$ cat config.mk
export PLATFORM = asap7
export DESIGN_NAME = fw_unit
export DESIGN_NICKNAME = d
export VERILOG_FILES = /design/src/rtl/fw_unit.sv
export SDC_FILE = /design/constraint.sdc
export NUM_CORES = 2
export LEC_CHECK = 0
export BUFFER_PORTS_ARGS = -buffer_cell BUFx2_ASAP7_75t_R
export CELL_PAD_IN_SITES_DETAIL_PLACEMENT = 1
export CELL_PAD_IN_SITES_GLOBAL_PLACEMENT = 1
export CORE_AREA = 1 1 59.5 59.7
export CORNER = BC
export DETAILED_ROUTE_END_ITERATION = 8
export DIE_AREA = 0 0 60.5 60.7
export PLACE_DENSITY = 0.76
export SYNTH_ARGS = -nofsm -noshare
export SYNTH_HDL_FRONTEND = slang
export SYNTH_SLANG_ARGS = --single-unit
$ cat constraint.sdc
# times in ps, capacitances in fF
create_clock -name clock -period 980 [get_ports clock]
set_clock_uncertainty 5 [all_clocks]
set_input_delay 98 -clock clock [delete_from_list [all_inputs] [get_ports clock]]
set_output_delay 98 -clock clock [all_outputs]
set_load 0.5 [all_outputs]
$ cat src/rtl/fw_unit.sv
// Operand forwarding and scoreboard interlock: resolves up to three operands from pipeline taps
// or the register file. Define FW_STALL_STATS_EN to add the saturating stall_count output.
module fw_unit #(
   parameter int NSTAGES = 7
) (
   input  logic                   clock,
   input  logic                   reset_n,
   input  logic                   flush,
   input  logic                   src_valid,
   input  logic [2:0]             src_en,
   input  logic [20:0]            src_addr,
   input  logic [383:0]           rf_value,
   input  logic                   issue_wr,
   input  logic [6:0]             issue_target,
   input  logic [3:0]             issue_latency,
   input  logic [NSTAGES-1:0]     tap_wr,
   input  logic [7*NSTAGES-1:0]   tap_target,
   input  logic [128*NSTAGES-1:0] tap_value,
   input  logic [4*NSTAGES-1:0]   tap_stage,
   output logic                   stall,
   output logic                   op_valid,
   output logic [383:0]           op_value,
   output logic [2:0]             op_fwd
`ifdef FW_STALL_STATS_EN
   ,
   output logic [31:0]            stall_count
`endif
);

   logic [3:0]   sb_q [128];
   logic [2:0]   tap_hit;
   logic [2:0]   tap_rdy;
   logic [127:0] tap_sel [3];
   logic [2:0]   opnd_stall;
   logic [2:0]   opnd_fwd;
   logic [383:0] opnd_value;
   logic         accept;

   // Walk taps oldest to youngest so the lowest matching index wins.
   always_comb begin
      tap_hit    = '0;
      tap_rdy    = '0;
      opnd_stall = '0;
      opnd_fwd   = '0;
      opnd_value = '0;
      for (int k = 0; k < 3; k++) begin
         tap_sel[k] = '0;
         for (int i = NSTAGES - 1; i >= 0; i--) begin
            if (tap_wr[i] && (tap_target[7*i +: 7] == src_addr[7*k +: 7])) begin
               tap_hit[k] = 1'b1;
               tap_rdy[k] = ({28'd0, tap_stage[4*i +: 4]} <= $unsigned(i + 1));
               tap_sel[k] = tap_value[128*i +: 128];
            end
         end
         if (src_en[k]) begin
            opnd_stall[k] = (sb_q[src_addr[7*k +: 7]] != 4'd0) || (tap_hit[k] && !tap_rdy[k]);
            opnd_fwd[k]   = tap_hit[k] && tap_rdy[k];
            opnd_value[128*k +: 128] = opnd_fwd[k] ? tap_sel[k] : rf_value[128*k +: 128];
         end
      end
   end

   assign stall  = src_valid && (|opnd_stall);
   assign accept = src_valid && !stall && !flush;

   // A fresh issue load takes precedence over the countdown of the same entry.
   always_ff @(posedge clock or negedge reset_n) begin
      if (!reset_n) begin
         for (int e = 0; e < 128; e++) sb_q[e] <= 4'd0;
      end else if (flush) begin
         for (int e = 0; e < 128; e++) sb_q[e] <= 4'd0;
      end else begin
         for (int e = 0; e < 128; e++) begin
            if (accept && issue_wr && (issue_target == 7'(e))) begin
               sb_q[e] <= issue_latency;
            end else if (sb_q[e] != 4'd0) begin
               sb_q[e] <= sb_q[e] - 4'd1;
            end
         end
      end
   end

   // op_value deliberately holds across flush and idle cycles.
   always_ff @(posedge clock or negedge reset_n) begin
      if (!reset_n) begin
         op_valid <= 1'b0;
         op_value <= '0;
         op_fwd   <= '0;
      end else if (flush) begin
         op_valid <= 1'b0;
         op_fwd   <= '0;
      end else begin
         op_valid <= accept;
         if (accept) begin
            op_value <= opnd_value;
            op_fwd   <= opnd_fwd;
         end
      end
   end

`ifdef FW_STALL_STATS_EN
   always_ff @(posedge clock or negedge reset_n) begin
      if (!reset_n) begin
         stall_count <= '0;
      end else if (flush) begin
         stall_count <= '0;
      end else if (stall && (stall_count != 32'hFFFF_FFFF)) begin
         stall_count <= stall_count + 32'd1;
      end
   end
`endif

endmodule
## Word-level counts from Yosys, hierarchy flattened

Index checks and enable logic that the tools add are counted.
W data, S select, Z words.

| storage, ports and cells | value |
|---|---|
| output and inout bits | 389 |
| input bits | 1404 |
| flip-flop bits (word level) | 900 |
| logic and storage cells | 1195 |

| operators by class | value |
|---|---|
| bitwise logic cells | 4 |
| equal/unequal tests | 148 |
| reductions and logical operators | 430 |
| muxes and demuxes | 344 |
| $lt $le $gt $ge | 10 |
| add/sub/neg operators | 128 |

Operators with widths:

| kind | count |
|---|---|
| $mux W128 | 27 |
| $mux W4 | 262 |
| $reduce_bool A4 Y1 | 131 |
| $mux W512 | 1 |
| $sub A4 B1 Y4 const B | 128 |
| $eq A7 B7 Y1 const B | 64 |
| $reduce_bool A3 Y1 | 128 |
| $eq A7 B6 Y1 const B | 32 |
| $logic_and A1 B1 Y1 | 159 |
| $eq A7 B7 Y1 | 21 |
| $eq A7 B5 Y1 const B | 16 |
| $bmux W4 S7 | 3 |
| $eq A7 B4 Y1 const B | 8 |
| $mux W1 | 49 |
| $eq A7 B3 Y1 const B | 4 |
| $ge A8 B8 Y1 const B | 3 |
| $not A7 Y8 | 3 |
| $le A4 B3 Y1 const B | 4 |
| $eq A7 B2 Y1 const B | 2 |
| $le A4 B2 Y1 const B | 2 |
| $eq A7 B1 Y1 const B | 1 |
| $logic_not A7 Y1 | 1 |
| $mux W3 | 2 |
| $logic_not A1 Y1 | 5 |
| 6 further kinds | 8 |

## Depth between registers and ports, before layout

| depth | value |
|---|---|
| word-level depth | 22 |
| gate-level depth with buffers | 17 |
| depth with buffers taken out | 11 |

## Least setup slack after synthesis

OpenSTA, ideal clock, no wires.

| timing | value |
|---|---|
| kind | in2out |
| start | input src_addr[2] |
| end | output stall |
| path buffers | 5 |
| arrival | 390.9 ps |
| setup slack | 486.1 ps |
| stages | 15 |
| data required time | 877.0 ps |
| cell sequence | BUFx3 -> INVx2 -> BUFx3 -> BUFx3 -> AND2x2 -> AOI22x1 -> OR5x1 -> AO33x2 -> OA211x2 -> AOI211x1 -> AOI21x1 -> OR3x1 -> BUFx3 -> BUFx3 -> AND2x2 |

| on the way | value |
|---|---|
| word-level cells in the longest chain between the ends | 15 |
| elaborated cells between the ends (all ways) | 39 |
| classes of those cells | 7 x eq/ne; 18 x mux; 1 x bitwise; 13 x reduce/logical |

RTL lines:

| item | line | text |
|---|---|---|
| from (decl) | 11 | `input logic [20:0] src_addr,` |
| $eq A7 B7 Y1 | 49 | `if (tap_wr[i] && (tap_target[7*i +: 7] == src_addr[7*k +: 7])) begin` |
| $logic_and A1 B1 Y1 | 49 |  |
| $mux W1 (7 in series) | 49 |  |
| $logic_not A1 Y1 | 56 | `opnd_stall[k] = (sb_q[src_addr[7*k +: 7]] != 4'd0) \|\| (tap_hit[k] && !tap_rdy[k]);` |
| $logic_and A1 B1 Y1 | 56 |  |
| $logic_or A1 B1 Y1 * | 56 |  |
| $mux W1 * | 55 | `if (src_en[k]) begin` |
| $reduce_or A3 Y1 * | 63 | `assign stall = src_valid && (\|opnd_stall);` |
| $logic_and A1 B1 Y1 * | 63 |  |
| to (decl) | 20 | `output logic stall,` |

Every way passes the cells marked *; elsewhere a longest branch is shown, timed or not. The select of a mux whose other input is x is not followed.

## Worst setup path after layout

| timing | value |
|---|---|
| start | input src_addr[9] |
| end | output stall |

Same word-level chain as after synthesis.

==> flow_summary.toml <==
[outcome]
outcome = "finished, violations left"
violations = "slew limit"

[setup_path]
worstPathRequired_ps = 877
reg2reg_depth = 12
crit_type = "input pin to primary output"
slowest_delay_ps = 117
rr_startpoint = "sb_q[193]"
worstSetupEndpointType = "primary output"
worst-path-max-fanout = 45
regToRegSetupSlack_ps = 422
cp_num_buf_inv = 3
crit_slowest_cell = "INVx1"
critPathTopFamily = "simple AND/OR/NAND/NOR gates"
path_cells = "BUFx2 -> INVx1 -> OA222x2 -> AND4x2 -> AO221x1 -> OR3x1 -> AND3x4 -> AOI22x1 -> NAND3x2 -> OR3x4 -> AND2x2 -> BUFx2"
start_kind = "input pin"
worstPathArrival_ps = 801
crit_top_cell = "BUFx2"
rr_endpoint = "op_value[376]"

[clocking]
clk_latency_ps = 94
root_buffer = "BUFx16f"
cts_tree = "built"
clk_pin_slew_worst_paths_ps = 15
clockBufferDepth = 3
cts_buffers = 54
cts.sinks = 900
h-tree-depth = 2

[floorplan]
die_x_um = 60.5
rows = 217
dieArea_um2 = 3670
die_h_um = 60.7
io_pins = 1793
core_area_um2 = 3420
initial_core_util_pct = 36.3

[power]
p_sw_share_pct = 36.1
p_switching_mw = 2.70
clkPwrFrac_pct = 19.6
p_int_mw = 4.78
p_per_area_nw_per_um2 = 5290
p_leak_nw = 890
combPwrFrac_pct = 49.5
seqPwrFrac_pct = 30.9
ir_worst_vdd_mv = 3.10

[routing]
first_pass_iters = 7
antenna_left = 0
dr.first_iter.drc_count = 5018
routedWlPerCell_um = 6.06
via_count = 136000
drt-total-wl_um = 76700
vias_per_cell = 10.7
drc = 0

[layout]
fillerInstances = 21900
fin_nets = 13400
utilization_pct = 41.3
area_growth_pct = 13.7
antenna_cells = 0
drive_gt1_share_pct = 40.0

[global_routing]
grt_overflow_total = 0
grt_pass1_wl_um = 97000
grt_pass1_vias = 109000
grt_max_degree = 129
grtUsageTotal_pct = 23.6

[synth]
synth-async-reset-ratio_pct = 100
synth_seq_area_share_pct = 27.5
ys_warn_count = 1
ys_ff_latch = 900
synth_cell_types = 46
syn_avg_cell_area_um2 = 0.124
synth_area_um2 = 1240
syn_inst = 10000
ys.flop_type = "DFFASRHQNx1"

[place]
port_buffers = 1785
gp_congestion = 0.711
dp_hpwl_um = 58600

[worst_hold_path]
hp-class = "input pin to asynchronous set/reset pin"

[sta]
setup_viol = 0
finalHoldViolCount = 0
rsz0062_at_grt = "no"
drv_slew = 247
worst_slew_pin_slew_ps = 401
clock.fmax_ghz = 1.11
period_share_pct = 92.2
period_minus_slack_ps = 904
finalSetupTns_ps = 0
slew_headroom_pct = -25.3
fin_hold_ws_ps = 19.1

[run]
maxCapViolCount = 0
-- sequential cells by signal (all words and copies together) (netlist names) --
signal    flops
op_fwd        3
sb_q        512
op_value    384
op_valid      1
-- worst max path at each step --
stage | end | startpoint | slack [ps] | cells after the start
floorplan | stall | src_addr[2] | 486 | 15
global placement | op_value[378] | src_addr[9] | 149 | 13
detailed placement | op_value[376] | src_addr[9] | 145 | 13
CTS | stall | src_addr[9] | 144 | 12
global route | stall | src_addr[9] | 95 | 12
finish | stall | src_addr[9] | 76 | 12
-- what timing repair did --
| item | 4_1_cts | 5_1_grt |
|---|---|---|
| hold buffers | 32 | 0 |
| gates resized for setup | 0 | 0 |
| hold endpoints to repair | 84 | 0 |
| setup buffers | 0 | 0 |
| endpoints found under the setup margin | 0 | 0 |
-- worst register-to-register path, stage delays in order (launching register included) --
cell and delay (ps):
DFFASRHQNx1 58, AND3x1 24, INVx1 6, OA211x2 25
OR4x1 27, OA211x2 31, AO21x1 24, AO221x1 24
AO32x2 51, OR4x2 105, INVx8 37, BUFx3 45
OA21x2 76
-- power groups by stage --
stage	Combinational (mW)	Clock (mW)	Sequential, mW
global route	3.78	1.50	2.33
finish	3.70	1.46	2.31
floorplan	2.76	0	2.26
CTS	3.63	1.45	2.30
detailed placement	3.60	0	2.33
global placement	3.55	0	2.32
-- logic make-up after synthesis --
kind of cell              Yosys count  share of synthesized area (%)
and+or+nand+nor                  2179                           15.9
DFF                               900                           27.5
xor gates and xnor gates          321                           4.14
buffers and inverters            1564                           8.18
AOI/OAI and AO/OA                5068                           44.3
other                               1                        0.00352
-- placed cells by master, fill, tap and decap left out, drive strengths merged --
master,Yosys,routed
AOI211,62,62
NOR3,6,6
OR5,11,11
OA211,473,473
INV,505,524
DFFASRHQN,900,900
AO222,3,3
OA33,34,34
AO22,42,42
AO211,4,4
XOR2,42,42
OAI21,79,79
NAND2,241,241
TIEHI,1,900
AOI22,20,20
AND3,794,794
OA22,45,45
BUF,1059,2099
AO33,7,7
OAI22,5,5
AO31,3,3
OA31,2,2
AOI221,4,4
NAND3,10,10
AO32,23,23
AND5,33,33
OA21,1273,1273
OA222,2,2
OR2,55,55
AOI21,96,96
NOR2,201,201
AO21,1983,1983
OR3,120,120
AND4,164,164
AO221,908,908
XNOR2,279,279
AND2,411,411
CKINVDC,0,12
OR4,133,133
-- cell usage after synthesis (11+ instances only) --
library cell | count | area [um^2]
AND2x2 | 410 | 35.9
AND3x1 | 794 | 69.5
AND4x1 | 164 | 16.7
AND5x1 | 33 | 3.85
AO21x1 | 1983 | 173
AO221x1 | 908 | 132
AO22x1 | 42 | 5.51
AO32x1 | 22 | 2.57
AOI211x1 | 62 | 10.8
AOI21x1 | 96 | 11.2
AOI22x1 | 20 | 2.92
BUFx2 | 953 | 69.5
BUFx3 | 91 | 7.96
DFFASRHQNx1 | 900 | 341
INVx1 | 499 | 21.8
NAND2x1 | 241 | 21.1
NOR2x1 | 201 | 17.6
OA211x2 | 473 | 55.2
OA21x2 | 1273 | 130
OA22x2 | 45 | 6.56
OA33x2 | 34 | 4.96
OAI21x1 | 79 | 9.21
OR2x2 | 55 | 4.81
OR3x1 | 120 | 10.5
OR4x1 | 133 | 13.6
OR5x1 | 11 | 1.28
XNOR2x2 | 279 | 44.7
XOR2x2 | 42 | 6.74
-- final cells by class --
| type | count | area [um^2] | area share, % |
|---|---|---|---|
| clock buffer | 70 | 26.1 | 1.85 |
| clock inverter | 31 | 6.36 | 0.450 |
| inverter | 505 | 22.3 | 1.58 |
| multi-input combinational | 7568 | 801 | 56.7 |
| sequential | 900 | 341 | 24.1 |
| tap | 653 | 19.0 | 1.35 |
| tie | 900 | 39.4 | 2.79 |
| timing repair buffer | 2029 | 157 | 11.1 |
-- layer usage --
layer,vias up,routed length (um),GRT usage [%]
M2,72900,20000,44.2
M7,-,3,0
M4,3332,20700,24.9
M3,18100,28900,38.0
M6,14,329,0.509
M1,40900,-,-
M5,268,6660,11.5
-- metrics by stage --
step / total power [mW] / cell area (um^2) / setup slack [ps] / instances
after floorplan: 5.02 / 1280 / 486 / 10900
after global placement: 5.87 / 1370 / 149 / 12500
after detailed placement: 5.94 / 1370 / 145 / 12500
after CTS: 7.38 / 1410 / 144 / 12600
after global routing: 7.61 / 1410 / 95.2 / 12700
final: 7.48 / 1410 / 76.4 / 12700
(Power assumes the default switching activity.)
